$ cat src/rtl/mul_pkg.sv
// Shared types and sizes for the sequential shift-add multiplier.
package mul_pkg;

  localparam int MUL_WIDTH  = 8;
  localparam int MUL_PWIDTH = 16;

  typedef enum logic [1:0] {
    IDLE = 2'd0,
    RUN  = 2'd1,
    DONE = 2'd2
  } state_t;

endpackage

$ cat src/rtl/mul_seq_cla.sv
// 16-bit carry-lookahead adder: 4-bit groups with a second-level group carry chain.
module mul_seq_cla (
  input  logic [15:0] A,
  input  logic [15:0] B,
  input  logic        C_in,
  output logic [15:0] S,
  output logic        Ovfl
);

  logic [15:0] g;
  logic [15:0] p;
  logic [3:0]  gg;
  logic [3:0]  gp;
  logic [4:0]  gc;
  logic [16:0] c;

  always_comb begin
    g  = A & B;
    p  = A ^ B;
    gg = '0;
    gp = '0;
    gc = '0;
    c  = '0;
    for (int k = 0; k < 4; k++) begin
      gg[k] = g[4*k+3]
            | (p[4*k+3] & g[4*k+2])
            | (p[4*k+3] & p[4*k+2] & g[4*k+1])
            | (p[4*k+3] & p[4*k+2] & p[4*k+1] & g[4*k]);
      gp[k] = &p[4*k +: 4];
    end
    gc[0] = C_in;
    for (int k = 0; k < 4; k++) begin
      gc[k+1] = gg[k] | (gp[k] & gc[k]);
    end
    // Bit carries within a group start from the lookahead group carry.
    for (int k = 0; k < 4; k++) begin
      c[4*k] = gc[k];
      for (int i = 0; i < 3; i++) begin
        c[4*k+i+1] = g[4*k+i] | (p[4*k+i] & c[4*k+i]);
      end
    end
    c[16] = gc[4];
    S     = p ^ c[15:0];
    Ovfl  = c[15] ^ c[16];
  end

endmodule

$ cat src/rtl/mul_seq.sv
// Iterative unsigned multiplier: one shift-add step per cycle through the shared 16-bit CLA.
module mul_seq
  import mul_pkg::*;
#(
  parameter int WIDTH = MUL_WIDTH
) (
  input  logic               clk,
  input  logic               rst_n,
  input  logic               start,
  input  logic [WIDTH-1:0]   a,
  input  logic [WIDTH-1:0]   b,
  output logic               busy,
  output logic               done,
  output logic [2*WIDTH-1:0] product,
  output state_t             state
);

  localparam int CW = $clog2(WIDTH) + 1;

  logic [2*WIDTH-1:0] acc;
  logic [2*WIDTH-1:0] mcand;
  logic [WIDTH-1:0]   mplier;
  logic [CW-1:0]      cnt;
  logic [2*WIDTH-1:0] sum;

  // The adder is fixed at 16 bits, so only WIDTH=8 fits it.
  mul_seq_cla u_cla (
    .A    (acc),
    .B    (mcand),
    .C_in (1'b0),
    .S    (sum),
    .Ovfl ()
  );

  always_ff @(posedge clk) begin
    if (!rst_n) begin
      state  <= IDLE;
      acc    <= '0;
      mcand  <= '0;
      mplier <= '0;
      cnt    <= '0;
    end else begin
      case (state)
        IDLE, DONE: begin
          if (start) begin
            acc    <= '0;
            mcand  <= {{WIDTH{1'b0}}, a};
            mplier <= b;
            cnt    <= '0;
            state  <= RUN;
          end else begin
            state  <= IDLE;
          end
        end
        RUN: begin
          if (mplier[0]) acc <= sum;
          mcand  <= mcand << 1;
          mplier <= mplier >> 1;
          cnt    <= cnt + 1'b1;
          // Fixed-length run; no early exit when the multiplier empties.
          if (cnt == CW'(WIDTH - 1)) state <= DONE;
        end
        default: state <= IDLE;
      endcase
    end
  end

  assign busy    = (state == RUN);
  assign done    = (state == DONE);
  assign product = acc;

endmodule
$ cat config.mk
export PLATFORM = asap7
export DESIGN_NAME = mul_seq
export DESIGN_NICKNAME = d
export VERILOG_FILES = /design/src/rtl/mul_pkg.sv /design/src/rtl/mul_seq_cla.sv /design/src/rtl/mul_seq.sv
export SDC_FILE = /design/constraint.sdc
export NUM_CORES = 1
export LEC_CHECK = 0
export BUFFER_PORTS_ARGS = -buffer_cell BUFx4_ASAP7_75t_R
export CORE_AREA = 1 1 10.2 10.4
export CORNER = TC
export DETAILED_ROUTE_END_ITERATION = 8
export DIE_AREA = 0 0 11.2 11.4
export GPL_TIMING_DRIVEN = 0
export HOLD_SLACK_MARGIN = 15.0
export SLEW_MARGIN = 20
export SYNTH_ARGS = -nofsm -noshare
export SYNTH_HDL_FRONTEND = slang
export SYNTH_SLANG_ARGS = --single-unit
$ cat constraint.sdc
# times in ps, capacitances in fF
create_clock -name clk -period 435 [get_ports clk]
set_clock_uncertainty 15 [all_clocks]
set_input_delay 21.75 -clock clk [delete_from_list [all_inputs] [get_ports clk]]
set_output_delay 21.75 -clock clk [all_outputs]
set_load 10 [all_outputs]
Yosys cells after proc, flatten, opt, wreduce, memory -nomap -nowiden
Cells that the tools add are included.

operators by class
  mux-type cells = 12
  bitwise operators = 53
  add/subtract/negate cells = 1
  eq/ne operators = 6
  reduce and logical (&&, ||, !) cells = 7

operators with widths
  kind                   number
  $pmux W16 S2           2
  $mux W16               3
  $xor A16 B16 Y16       2
  $and A1 B1 Y1          28
  $or A1 B1 Y1           22
  $pmux W8 S2            1
  $and A15 B15 Y15       1
  $mux W8                1
  $pmux W4 S2            1
  $reduce_and A4 Y1      2
  $add A4 B1 Y4 const B  1
  $eq A4 B3 Y1 const B   1
  $mux W4                1
  $ne A2 B1 Y1 const B   2
  $pmux W2 S2            1
  $reduce_and A3 Y1      1
  $eq A2 B1 Y1 const B   1
  $eq A2 B2 Y1 const B   1
  $logic_not A2 Y1       1
  $mux W2                1
  $ne A2 B2 Y1 const B   1
  $reduce_and A2 Y1      1
  $reduce_bool A2 Y1     1
  $reduce_or A2 Y1       1
  $mux W1                1

word-level totals
  input bits = 19
  flip-flop bits (word level) = 46
  word-level logic and storage cells = 84
  output and inout port bits = 20

Longest topological paths before layout
Gate-level depths: netlist of run 1.

  depth in word-level cells = 18
  depth in mapped cells = 12

Modules after synthesis
From an unflattened synthesis of run 1, not the netlist that was laid out.

second synthesis, totals
  cell total of the unflattened synthesis = 304
  area, all modules = 38.433 um^2

modules (own cells, without submodules)
  module       cells an instance  times used  area each (um^2)  sequential area each (um^2)
  mul_seq      235                1           30.151            13.414
  mul_seq_cla  69                 1           8.281             0.000

Worst setup path before layout of run 1
No wires, ideal clock.

  path kind = flip-flop to flip-flop
  start = register acc[4] (netlist: product[4])
  end = register acc[15] (netlist: product[15])
  setup slack = 0.6 ps
  cell stages (with the launch flop) = 12
  path buffers = 0
  required time = 399.2 ps
  data arrival time = 398.6 ps
  period minus slack after synthesis = 434.4 ps
  cells stage by stage = DFFHQNx1 > INVx1 > AND5x1 > OA21x2 > AOI211x1 > FAx1 > INVx1 > FAx1 > FAx1 > XNOR2x2 > AO32x1 > AO32x1

on the way
  cells in the longest elaborated chain, start to end = 15

ends and longest elaborated chain
  item                                                         line                                  RTL
  from (decl)                                                  mul_seq.sv:20                         logic [2*WIDTH-1:0] acc;
  from (signal assigned)                                       mul_seq.sv:56                         if (mplier[0]) acc <= sum;
  $xor A16 B16 Y16 / $and A15 B15 Y15 (equally long branches)  mul_seq_cla.sv:19, mul_seq_cla.sv:18
  $reduce_and A4 Y1 / $and A1 B1 Y1 (equally long branches)    mul_seq_cla.sv:29, mul_seq_cla.sv:28
  $and A1 B1 Y1 / $or A1 B1 Y1 (equally long branches)         mul_seq_cla.sv:33, mul_seq_cla.sv:28
  $or A1 B1 Y1 *                                               mul_seq_cla.sv:33                     gc[k+1] = gg[k] | (gp[k] & gc[k]);
  $and A1 B1 Y1 *                                              mul_seq_cla.sv:33
  $or A1 B1 Y1 *                                               mul_seq_cla.sv:33
  $and A1 B1 Y1 *                                              mul_seq_cla.sv:39                     c[4*k+i+1] = g[4*k+i] | (p[4*k+i] & c[4*k+i]);
  $or A1 B1 Y1 *                                               mul_seq_cla.sv:39
  $and A1 B1 Y1 *                                              mul_seq_cla.sv:39
  $or A1 B1 Y1 *                                               mul_seq_cla.sv:39
  $and A1 B1 Y1 *                                              mul_seq_cla.sv:39
  $or A1 B1 Y1 *                                               mul_seq_cla.sv:39
  $xor A16 B16 Y16 *                                           mul_seq_cla.sv:43                     S = p ^ c[15:0];
  $mux W16 *                                                   mul_seq.sv:56
  $pmux W16 S2 *                                               mul_seq.sv:43                         case (state)

Every way passes the cells marked *; elsewhere a longest branch is shown, timed or not. The select of a mux whose other input is x is not followed.
A chain may end at the register's enable or synchronous reset.

Worst setup path in the final report of run 1
  start = register mcand[2]
  end = register acc[15] (netlist: product[15])

on the way
  cells in the longest elaborated chain, start to end = 18

ends and longest elaborated chain
  item                                                         line                                                     RTL
  from (decl)                                                  mul_seq.sv:21                                            logic [2*WIDTH-1:0] mcand;
  from (signal assigned)                                       mul_seq.sv:47                                            mcand <= {{WIDTH{1'b0}}, a};
  from (signal assigned)                                       mul_seq.sv:57                                            mcand <= mcand << 1;
  $and A15 B15 Y15 / $xor A16 B16 Y16 (equally long branches)  mul_seq_cla.sv:18, mul_seq_cla.sv:19
  $and A1 B1 Y1 (on tied branches)                             mul_seq_cla.sv:26, mul_seq_cla.sv:27, mul_seq_cla.sv:28
  $or A1 B1 Y1, or another cell as far along                   mul_seq_cla.sv:26                                        | (p[4*k+3] & g[4*k+2])
  $or A1 B1 Y1 / $and A1 B1 Y1 (equally long branches)         mul_seq_cla.sv:27, mul_seq_cla.sv:28
  $or A1 B1 Y1 *                                               mul_seq_cla.sv:28                                        | (p[4*k+3] & p[4*k+2] & p[4*k+1] & g[4*k]);
  $and A1 B1 Y1 *                                              mul_seq_cla.sv:33
  $or A1 B1 Y1 *                                               mul_seq_cla.sv:33
  $and A1 B1 Y1 *                                              mul_seq_cla.sv:33
  (+2 left out)                                                n/a
  $or A1 B1 Y1 *                                               mul_seq_cla.sv:39
  $and A1 B1 Y1 *                                              mul_seq_cla.sv:39
  $or A1 B1 Y1 *                                               mul_seq_cla.sv:39
  $and A1 B1 Y1 *                                              mul_seq_cla.sv:39
  $or A1 B1 Y1 *                                               mul_seq_cla.sv:39
  $xor A16 B16 Y16 *                                           mul_seq_cla.sv:43
  $mux W16 *                                                   mul_seq.sv:56
  $pmux W16 S2 *                                               mul_seq.sv:43

Marks and branches as above.

==> results of run 1 <==
-- worst register-to-register path, stage delays in order, from the launching register on --
cell and delay, ps:
DFFHQNx2 82, OA221x2 48, AOI221x1 17, MAJx2 34, AOI211x1 28, FAx1 30
INVx1 19, FAx1 30, FAx1 28, XNOR2x2 36, AO32x1 24, AO32x1 25
-- logic make-up (layout without fill, tap and decap cells) --
family | after synthesis | in the layout | synth area share, %
AOI/OAI and AO/OA | 79 | 79 | 26.80
xor gates and xnor gates | 12 | 12 | 5.344
DFF | 46 | 46 | 37.25
and+or+nand+nor | 53 | 53 | 13.20
buffers and inverters | 61 | 162 | 10.08
adders and majority gates | 14 | 14 | 7.328
-- area by class of cell --
cell class / instances / share of cell area [%]
multi-input cells: 158 / 40.99
flip-flops and latches: 46 / 28.82
repair buffers: 94 / 17.08
inverters: 45 / 4.558
well taps: 68 / 4.246
plain buffers: 16 / 3.216
clock buffers: 7 / 1.093
-- sequential cells by signal, summed over array words and instances (netlist names) --
name and count:
mcand 16, product 16, mplier 8, cnt 4, state 2
-- worst max-delay path by stage --
stage                  end  slack (ps)  cells past startpoint
2_1_floorplan  product[15]         0.6                     11
3_3_place_gp   product[15]           5                     11
3_5_place_dp   product[15]           4                     11
4_1_cts        product[15]           2                     11
5_1_grt        product[15]          -7                     11
6_report       product[15]           8                     11
-- cells in the mapped netlist --
master,number,area (sq um)
MAJx2,3,0.3937
FAx1,11,2.245
AND4x1,2,0.2041
XOR2x2,11,1.764
XNOR2x2,1,0.1604
AOI221x1,1,0.2041
NAND2x1,5,0.4374
OR2x2,3,0.2624
BUFx2,7,0.5103
INVx1,42,1.837
DFFHQNx1,46,13.41
AO211x2,1,0.2333
OAI21x1,1,0.1166
INVx2,1,0.05832
AO32x1,32,3.732
OA222x2,1,0.1750
OA211x2,1,0.1166
INVx8,1,0.1458
AND3x1,5,0.4374
INVx4,1,0.08748
BUFx4f,1,0.1166
OAI22x1,13,1.895
BUFx6f,3,0.4374
AOI211x1,2,0.3499
NAND2x2,1,0.1458
NOR2x1,7,0.6124
OA21x2,22,2.245
BUFx3,5,0.4374
OA221x2,1,0.2333
AO21x1,4,0.3499
AND5x1,1,0.1166
AND2x2,25,2.187
OR3x1,4,0.3499
-- power by group --
| part | leakage (nW) | switching (mW) | internal [mW] |
|---|---|---|---|
| clock | 0.477 | 0.0381 | 0.0163 |
| combinational | 35.0 | 0.0290 | 0.0300 |
| sequential | 10.3 | 0.00331 | 0.130 |
-- metrics by stage --
stage / utilization, % / setup TNS (ps) / total power, mW / area, sq um
after floorplan: - / 0 / 0.1779 / 36.01
after global placement: 49.86 / 0 / 0.1884 / 41.77
after detailed placement: 49.86 / 0 / 0.1886 / 41.77
after CTS: 55.19 / 0 / 0.2473 / 46.23
after global routing: 55.74 / -6.581 / 0.2545 / 46.70
final: 55.74 / 0 / 0.2472 / 46.70
-- repair_timing --
item	CTS	global route
resized for setup	1	3
hold buffers	54	0
setup buffers	0	3
endpoints found under the setup margin	1	1
pin swaps	0	0
endpoints found under the hold margin	28	0
-- routing by layer --
layer,part of all wire [%],global-route usage [%],up-vias,wire [um]
M6,0,0,0,0
M7,0,0,-,0
M1,-,-,1098,-
M5,3.0,2.261,0,22
M2,41,16.16,1504,297
M3,50,14.40,122,359
M4,6.3,1.778,29,46
-- cell usage in the layout (no fill, tap or decap), types with 2 or more instances in the layout --
| cell | count |
|---|---|
| MAJx2 | 3 |
| AND3x1 | 5 |
| BUFx4 | 37 |
| OR2x2 | 3 |
| NOR2x1 | 7 |
| FAx1 | 11 |
| AO21x1 | 4 |
| BUFx3 | 8 |
| AOI211x1 | 2 |
| DFFHQNx1 | 43 |
| AND2x2 | 25 |
| OR3x1 | 4 |
| NAND2x1 | 5 |
| OAI22x1 | 13 |
| INVx1 | 42 |
| OA21x2 | 22 |
| BUFx2 | 68 |
| AO32x1 | 32 |
| XOR2x2 | 11 |
| AND4x1 | 2 |
| BUFx6f | 3 |
| DFFHQNx2 | 3 |
==> metrics.md, run 1 <==
| Metric | Value |
|---|---|
| FP Rows | `34` |
| H-tree depth | `2` |
| Initial Util | `42.99%` |
| Worst hold slack | `between 15 and 20 ps` |
| Drt initial violations | `61` |
| Clk Latency, worst-skew pair | `56 ps` |
| WL final | `roughly 730 um` |
| Vias per cell | `6.343` |
| Setup violators final | `0` |
| TritonCTS clock tree | `done` |
| R2R Path Start | `mcand[2]` |
| RePlAce Congestion | `0.5329` |
| Crit path kind | `flop to flop` |
| ANT cells | `0` |
| Leak pwr | `45.82 nW` |
| Delay-heaviest family, CP | `compound AO/OA/AOI/OAI gates` |
| Pre-CTS WS | `~4.3 ps` |
| FF+latch area | `between 10 and 15 sq um` |
| Synth Cell Area | `36.01 sq um` |
| Worst Hold Depth | `5` |
| Status | `finished clean` |
| Worst-path clk slew | `approximately 37 ps` |
| Routed vias | `2753` |
| Drt drc | `0` |
| Syn Inst Count | `265` |
| Final std cells w/o fill | `434` |
| Core area | `around 84 sq um` |
| FF+latch count, synth | `between 40 and 50` |
| Final WS setup | `8.208 ps` |
| Grt total ovfl | `0` |
| Max Fclk | `roughly 2.3 GHz` |
| Beginning of the worst hold path | `start` |
| Min-Delay Endpoint | `product[0]` |
| Largest net degree at the start of global routing | `13` |
| Cells on worst reg2reg path | `11` |
| Die width | `11.20 um` |
| CP Max Fanout | `5` |
| Ys Warns | `1` |
| Gr usage total | `slightly above 7%` |
| Area of the multi-input gates | `19.14 sq um` |
| IO Pins | `39` |
| Crit-path slowest cell | `DFFHQNx2` |
| CP startpoint kind | `flop` |
| Final Cycle Share | `98.11%` |
| Die outline height | `11.40 um` |
| Worst path max stage delay | `between 80 and 90 ps` |
| Worst Path Arrival | `455 ps` |
| Longest Clk Path Bufs | `2` |
| Final nets | `396` |
| Crit-path cells | `OA221x2, AOI221x1, MAJx2, AOI211x1, FAx1, INVx1, FAx1, FAx1, XNOR2x2, AO32x1, AO32x1` |
| Crit path time final | `426.8 ps` |
| Die footprint | `around 130 sq um` |
| Worst Setup SP | `mcand[2]` |
| Hold Fails Final Rpt | `0` |
| Seq/Total Area, Yosys | `a little under two fifths` |
| Worst Max-Slew Pin Slew | `77.82 ps` |
| CTS buffer count | `5` |
| Placed cell count | `370` |
| Share of cells above drive strength 1 | `53.01%` |
| Slew Limit Headroom | `75.68%` |
| Peak supply drop | `1381 uV` |
| PwrDens | `5293 nW/um^2` |
| Vias in the first global route | `2636` |
| Clock Tree Root | `BUFx2` |
| Hold Crit Class | `primary input to flop` |
| Routed WL per cell | `1.671 um` |
| First-pass GRT wire length | `1.191 mm` |
| Number of port buffers | `37` |
| Area grow syn2layout | `29.67%` |
| CP Data Required Time | `463 ps` |
| DR pass1 iterations | `3` |
| R2r endpoint | `product[15]` |
| Syn Nets | `295` |
| Most frequent CP cell | `FAx1` |
| Count of different cell masters after synthesis | `33` |
| DP HPWL | `526.4 um` |
| ANT nets after route | `0` |
| Clock Sinks | `46` |
| Worst Setup End Kind | `flop` |
| Worst path buffer plus inverter count | `1` |
| MaxCap Viol Count | `0` |
| Mean Syn Cell Area | `0.1359 sq um` |
| RSZ-0062 raised after global routing | `yes` |
| Final Slew Violations | `0` |
| Fill count | `471` |
| R2R Setup Slk | `8 ps` |
Power figures use the tool's default switching activity.
==> run 2: changes to the inputs <==
Settings changed: CORE_AREA 1 1 10.2 10.4 to 1 1 10.5 10.7, DIE_AREA 0 0 11.2 11.4 to 0 0 11.5 11.7, SLEW_MARGIN 20 to 40, SYNTH_HIERARCHICAL from default to 1, SYNTH_MINIMUM_KEEP_SIZE from default to 0.
==> run 2 against run 1 <==
Compared with the run above: the run now ends with negative setup slack unresolved; final cell count is 6.0% higher; combinational power shrank 16%; synthesized cell count up 13%; global-route usage decreased by 0.31 points; critical endpoint unchanged.
==> metrics.md, run 2 <==
| Metric | Value |
|---|---|
| Status | `finished, violations left` |
| Failing checks | `negative setup slack` |
| H-tree depth | `2` |
| Final Cycle Share | `103.3%` |
| Final total power | `approximately 0.24 mW` |
| Syn Nets | `331` |
| Number of port buffers | `38` |
| Most frequent CP cell | `FAx1` |
| Worst-path clk slew | `46 ps` |
| Leak pwr | `between 40 and 50 nW` |
| Setup violators final | `4` |
| IO Pins | `39` |
| Pre-CTS WS | `-17.67 ps` |
| Routed vias | `2700` |
| Vias per cell | `5.870` |
| Peak supply drop | `1773 uV` |
| Max Fclk | `between 2 and 2.5 GHz` |
| Design area | `47.87 sq um` |
| Area grow syn2layout | `26.08%` |
| DP HPWL | `between 500 and 600 um` |
| Die footprint | `134.6 sq um` |
| M4 Usage GRT | `2.058%` |
| Routed WL per cell | `1.550 um` |
| R2R Path Start | `mcand[0]` |
| Cells on worst reg2reg path | `15` |
| Global Route M3 Usage | `between 10 and 15%` |
| WL final | `713 um` |
| Placed inst area | `43.96 sq um` |
| R2R Setup Slk | `-15 ps` |
| Hold Fails Final Rpt | `0` |
| Die outline height | `around 12 um` |
| Crit path time final | `449.6 ps` |
| Crit-path slowest cell | `DFFHQNx1` |
| Clock Sinks | `46` |
| MaxCap Viol Count | `0` |
| CTS buffer count | `5` |
| Syn Inst Count | `300` |
| R2r endpoint | `product[15]` |
| RePlAce Congestion | `0.5509` |
| Fill count | `between 400 and 500` |
| Final Slew Violations | `0` |
| FP Rows | `35` |
| Largest net degree at the start of global routing | `15` |
| CP Max Fanout | `3` |
| Longest Clk Path Bufs | `2` |
| M2 Use GR | `between 10 and 15%` |
| Clock Tree Root | `BUFx2` |
| Final nets | `420` |
| CP startpoint kind | `flop` |
| Slew Limit Headroom | `81.26%` |
| Crit path kind | `flop to flop` |
| DR pass1 iterations | `4` |
| Drt drc | `0` |
| Die width | `11.50 um` |
| Vias in the first global route | `2703` |
| Commonest non-fill, non-tap cells in the layout | `58 x INVx1, 53 x BUFx2, 46 x DFFHQNx1, 40 x AND2x2, 38 x BUFx4` |
| Hold Crit Class | `primary input to flop` |
| Worst Max-Slew Pin Slew | `59.97 ps` |
| ANT cells | `0` |
| ANT nets after route | `0` |
| Ys Warns | `33` |
| Delay-heaviest family, CP | `adder cells` |
| Worst Hold Depth | `4` |
| Gr usage total | `6.807%` |
| Worst Path Arrival | `482 ps` |
| PwrDens | `approximately 5000 nW/um^2` |
| Mean Syn Cell Area | `0.1266 sq um` |
| Worst path max stage delay | `62 ps` |
| Min-Delay Endpoint | `product[5]` |
| Commonest non-fill, non-tap cell in the layout | `INVx1` |
| TritonCTS clock tree | `done` |
| Clk Latency, worst-skew pair | `58 ps` |
| CP Data Required Time | `468 ps` |
| Drt initial violations | `49` |
| Initial Util | `42.51%` |
| Setup TNS | `-37.40 ps` |
| Synth Cell Area | `37.97 sq um` |
| Core area | `approximately 90 sq um` |
| Most Used Layer, Global Route | `M2` |
| First-pass GRT wire length | `1.204 mm` |
| RSZ-0062 raised after global routing | `yes` |
| Beginning of the worst hold path | `rst_n` |
| Share of cells above drive strength 1 | `a little over half` |
| Worst path buffer plus inverter count | `4` |
| Grt total ovfl | `0` |
| Crit-path cells | `INVx2, FAx1, INVx3, MAJx2, MAJx2, MAJx2, BUFx3, AO31x2, FAx1, INVx1, FAx1, FAx1, XNOR2x2, AND2x2, OA21x2` |
| Final WS setup | `-14.56 ps` |
| Worst Setup End Kind | `flop` |
run 2: how the worst max path moves through the flow:
stage / cells after the start / slack [ps] / from / to
after floorplan: 14 / -20 / product[0] / product[11]
after global routing: 14 / -30 / mcand[0] / product[11]
after detailed placement: 14 / -18 / mcand[0] / product[11]
final: 15 / -15 / mcand[0] / product[15]
after CTS: 14 / -16 / mcand[0] / product[11]
after global placement: 14 / -17 / mcand[0] / product[11]
run 2: worst min-delay path, stage by stage:
cell and delay (ps):
BUFx2 15, BUFx4 24, BUFx2 29, OA21x2 22
run 2: area by class of cell:
class	instances	area, sq um	area share [%]
clock inverter	2	0.1458	0.3046
inverter	66	3.135	6.549
multi-input combinational	172	19.86	41.49
timing repair buffer	82	7.144	14.93
tap	70	2.041	4.264
sequential	46	13.41	28.02
buffer	15	1.604	3.351
tie	1	0.04374	0.09138
clock buffer	6	0.4811	1.005
run 2: routing by layer:
| metal | vias to the layer above | wire length, um |
|---|---|---|
| M5 | 0 | 20 |
| M3 | 106 | 355 |
| M6 | 0 | 0 |
| M2 | 1447 | 291 |
| M4 | 24 | 46 |
| M1 | 1123 | - |
| M7 | - | 0 |
run 2: timing repair:
item	CTS	global route
pin swaps	6	5
resized for setup	1	0
hold buffers	40	0
setup buffers	1	3
endpoints found under the hold margin	29	0
gates cloned	0	0
setup endpoints to repair	4	4
run 2: through the flow:
stage          std cells  hold slack [ps]  util [%]
6_report             460            18.42     53.60
5_1_grt              460            16.70     53.60
2_1_floorplan        300            20.47         -
3_5_place_dp         408            37.91     49.22
3_3_place_gp         408            37.08     49.22
4_1_cts              457            18.30     53.31
run 2: power by group:
| part | internal, mW | switching, mW | total (mW) |
|---|---|---|---|
| Combinational | 0.0255 | 0.0241 | 0.0496 |
| Sequential | 0.129 | 0.00178 | 0.131 |
| Clock | 0.0179 | 0.0430 | 0.0609 |
==> run 3: changes to the inputs <==
Settings changed: ABC_AREA from default to 1, CORE_AREA 1 1 10.5 10.7 to 1 1 10.8 11, DIE_AREA 0 0 11.5 11.7 to 0 0 11.8 12.
==> run 3 against run 2 <==
Compared with the run above: the flow now finishes without violations; critical endpoint unchanged; critical path type unchanged; final area up 7.9%; largest cell class unchanged; setup slack improved by 35 ps; global-route usage decreased by 0.24 points; total power is 6.9% higher.
==> metrics.md, run 3 <==
| Metric | Value |
|---|---|
| Syn Inst Count | `331` |
| Gr usage total | `6.570%` |
| Crit path kind | `flop to flop` |
| Drt drc | `0` |
| Longest Clk Path Bufs | `2` |
| Syn Nets | `~360` |
| Die footprint | `roughly 140 sq um` |
| Max Fclk | `2.414 GHz` |
| Crit-path slowest cell | `DFFHQNx1` |
| Post-CTS setup repair buffer count | `0` |
| ANT cells | `0` |
| DP HPWL | `518.2 um` |
| DR pass1 iterations | `2` |
| Worst path buffer plus inverter count | `3` |
| H-tree depth | `2` |
| MaxCap Viol Count | `0` |
| Worst hold slack | `17.84 ps` |
| Leak pwr | `47.57 nW` |
| Hold Fails Final Rpt | `0` |
| Share of cells above drive strength 1 | `35.19%` |
| Final total power | `approximately 0.26 mW` |
| Initial Util | `43.02%` |
| Final Slew Violations | `0` |
| CTS buffer count | `5` |
| Mean Syn Cell Area | `0.1235 sq um` |
| Worst Setup End Kind | `flop` |
| Synth Cell Area | `40.87 sq um` |
| TritonCTS clock tree | `done` |
| Crit path time final | `between 400 and 500 ps` |
| Worst-path clk slew | `about 43 ps` |
| Number of port buffers | `38` |
| Final Cycle Share | `95.22%` |
| Peak supply drop | `1459 uV` |
| Most frequent CP cell | `FAx1` |
| CP Max Fanout | `3` |
| Clk Latency, worst-skew pair | `between 50 and 60 ps` |
| Die outline height | `12 um` |
| Status | `finished clean` |
| Largest net degree at the start of global routing | `14` |
| RSZ-0062 raised after global routing | `no` |
| Area grow syn2layout | `26.40%` |
| Vias per cell | `5.413` |
| ANT nets after route | `0` |
| PwrDens | `4995 nW/um^2` |
| Clock Tree Root | `BUFx2` |
| Crit-path cells | `INVx2, FAx1, INVx2, MAJx2, OAI21x1, AOI21x1, NOR2x1, OAI21x1, FAx1, INVx1, FAx1, FAx1, XOR2x2, NAND2x1, AOI21x1` |
| Core area | `95.00 sq um` |
| Worst Max-Slew Pin Slew | `94.42 ps` |
| Delay-heaviest family, CP | `adder cells` |
| First-pass GRT wire length | `1.229 mm` |
| Routed vias | `2728` |
| CP startpoint kind | `flop` |
| Die width | `11.80 um` |
| RePlAce Congestion | `just over 0.5` |
| Setup violators final | `0` |
| IO Pins | `39` |
| FP Rows | `36` |
| Pre-CTS WS | `between 15 and 20 ps` |
| Final WS setup | `20.78 ps` |
| Worst Path Arrival | `440 ps` |
| Clock Sinks | `46` |
| Grt total ovfl | `0` |
| CP Data Required Time | `461 ps` |
| Hold Crit Class | `primary input to flop` |
| Drt initial violations | `42` |
| Commonest non-fill, non-tap cells in the layout | `69 x BUFx2, 68 x NAND2x1, 63 x INVx1, 46 x DFFHQNx1, 41 x AOI21x1` |
| Commonest non-fill, non-tap cell in the layout | `BUFx2` |
| Routed WL per cell | `1.407 um` |
| Vias in the first global route | `2828` |
| WL final | `709 um` |
| Fill count | `549` |
| Ys Warns | `33` |
| Final nets | `462` |
| Setup TNS | `0 ps` |
| Worst path max stage delay | `61 ps` |
| Slew Limit Headroom | `70.49%` |
==> run 3: cell types whose count changed in the layout (fill, tap and decap cells not counted), moves of 7 or more <==
cell	previous run	this run
BUFx3	8	1
AOI21x1	0	41
OA21x2	33	3
NOR2x1	0	13
OAI22x1	8	0
OAI21x1	0	8
AOI22x1	0	14
AND2x2	40	11
AO32x1	17	0
BUFx2	53	69
NAND2x1	2	68
AND3x1	20	1
==> run 3: repair_timing <==
item | CTS | global route
resized for setup | 0 | 1
hold buffers | 55 | 0
endpoints found under the setup margin | 0 | 2
endpoints found under the hold margin | 22 | 0
==> run 3: cell type report <==
cell class / instances / area, sq um / area share (%)
Buffer: 12 / 1.108 / 2.145
Clock buffer: 8 / 0.7582 / 1.468
Inverter: 69 / 3.106 / 6.012
Multi-Input combinational cell: 203 / 23.24 / 44.99
Sequential cell: 46 / 13.41 / 25.97
Tap cell: 72 / 2.100 / 4.064
Tie cell: 1 / 0.04374 / 0.08467
Timing Repair Buffer: 93 / 7.888 / 15.27
==> run 3: worst paths after layout <==
check,from,end,slack (ps),cells past startpoint
hold reg to reg,mcand[12],mcand[13],36,1
setup / recovery,mcand[0],product[15],21,15
hold / removal,rst_n,cnt[3],18,5
setup reg to reg,mcand[0],product[15],21,15
==> run 3: metal layers <==
| layer | up-vias | track usage (%) | share of wire [%] | routed length (um) |
|---|---|---|---|---|
| M1 | 1182 | - | - | - |
| M2 | 1456 | 14.38 | 42 | 297 |
| M3 | 66 | 13.74 | 50 | 358 |
| M4 | 24 | 2.117 | 4.2 | 30 |
| M5 | 0 | 1.655 | 3.0 | 21 |
| M6 | 0 | 0 | 0 | 0 |
| M7 | - | 0 | 0 | 0 |
==> run 3: worst register-to-register path, stage delays in order (launching register included) <==
cell	delay [ps]
DFFHQNx1	61
INVx2	15
FAx1	29
INVx2	16
MAJx2	29
OAI21x1	18
AOI21x1	14
NOR2x1	18
OAI21x1	14
FAx1	22
INVx1	20
FAx1	35
FAx1	27
XOR2x2	40
NAND2x1	10
AOI21x1	13
==> run 3: through the flow <==
| stage | utilization (%) | instance area (sq um) | instances |
|---|---|---|---|
| after CTS | 54.36 | 51.64 | 504 |
| final | 54.37 | 51.66 | 504 |
| after floorplan | - | 40.90 | 331 |
| after global routing | 54.37 | 51.66 | 504 |
| after detailed placement | 49.34 | 46.87 | 441 |
| after global placement | 49.34 | 46.87 | 441 |
==> run 3: where the power goes <==
part	total, mW	switching (mW)	internal, mW
Combinational	0.0582	0.0341	0.0241
Clock	0.0686	0.0409	0.0278
Sequential	0.131	0.00212	0.129
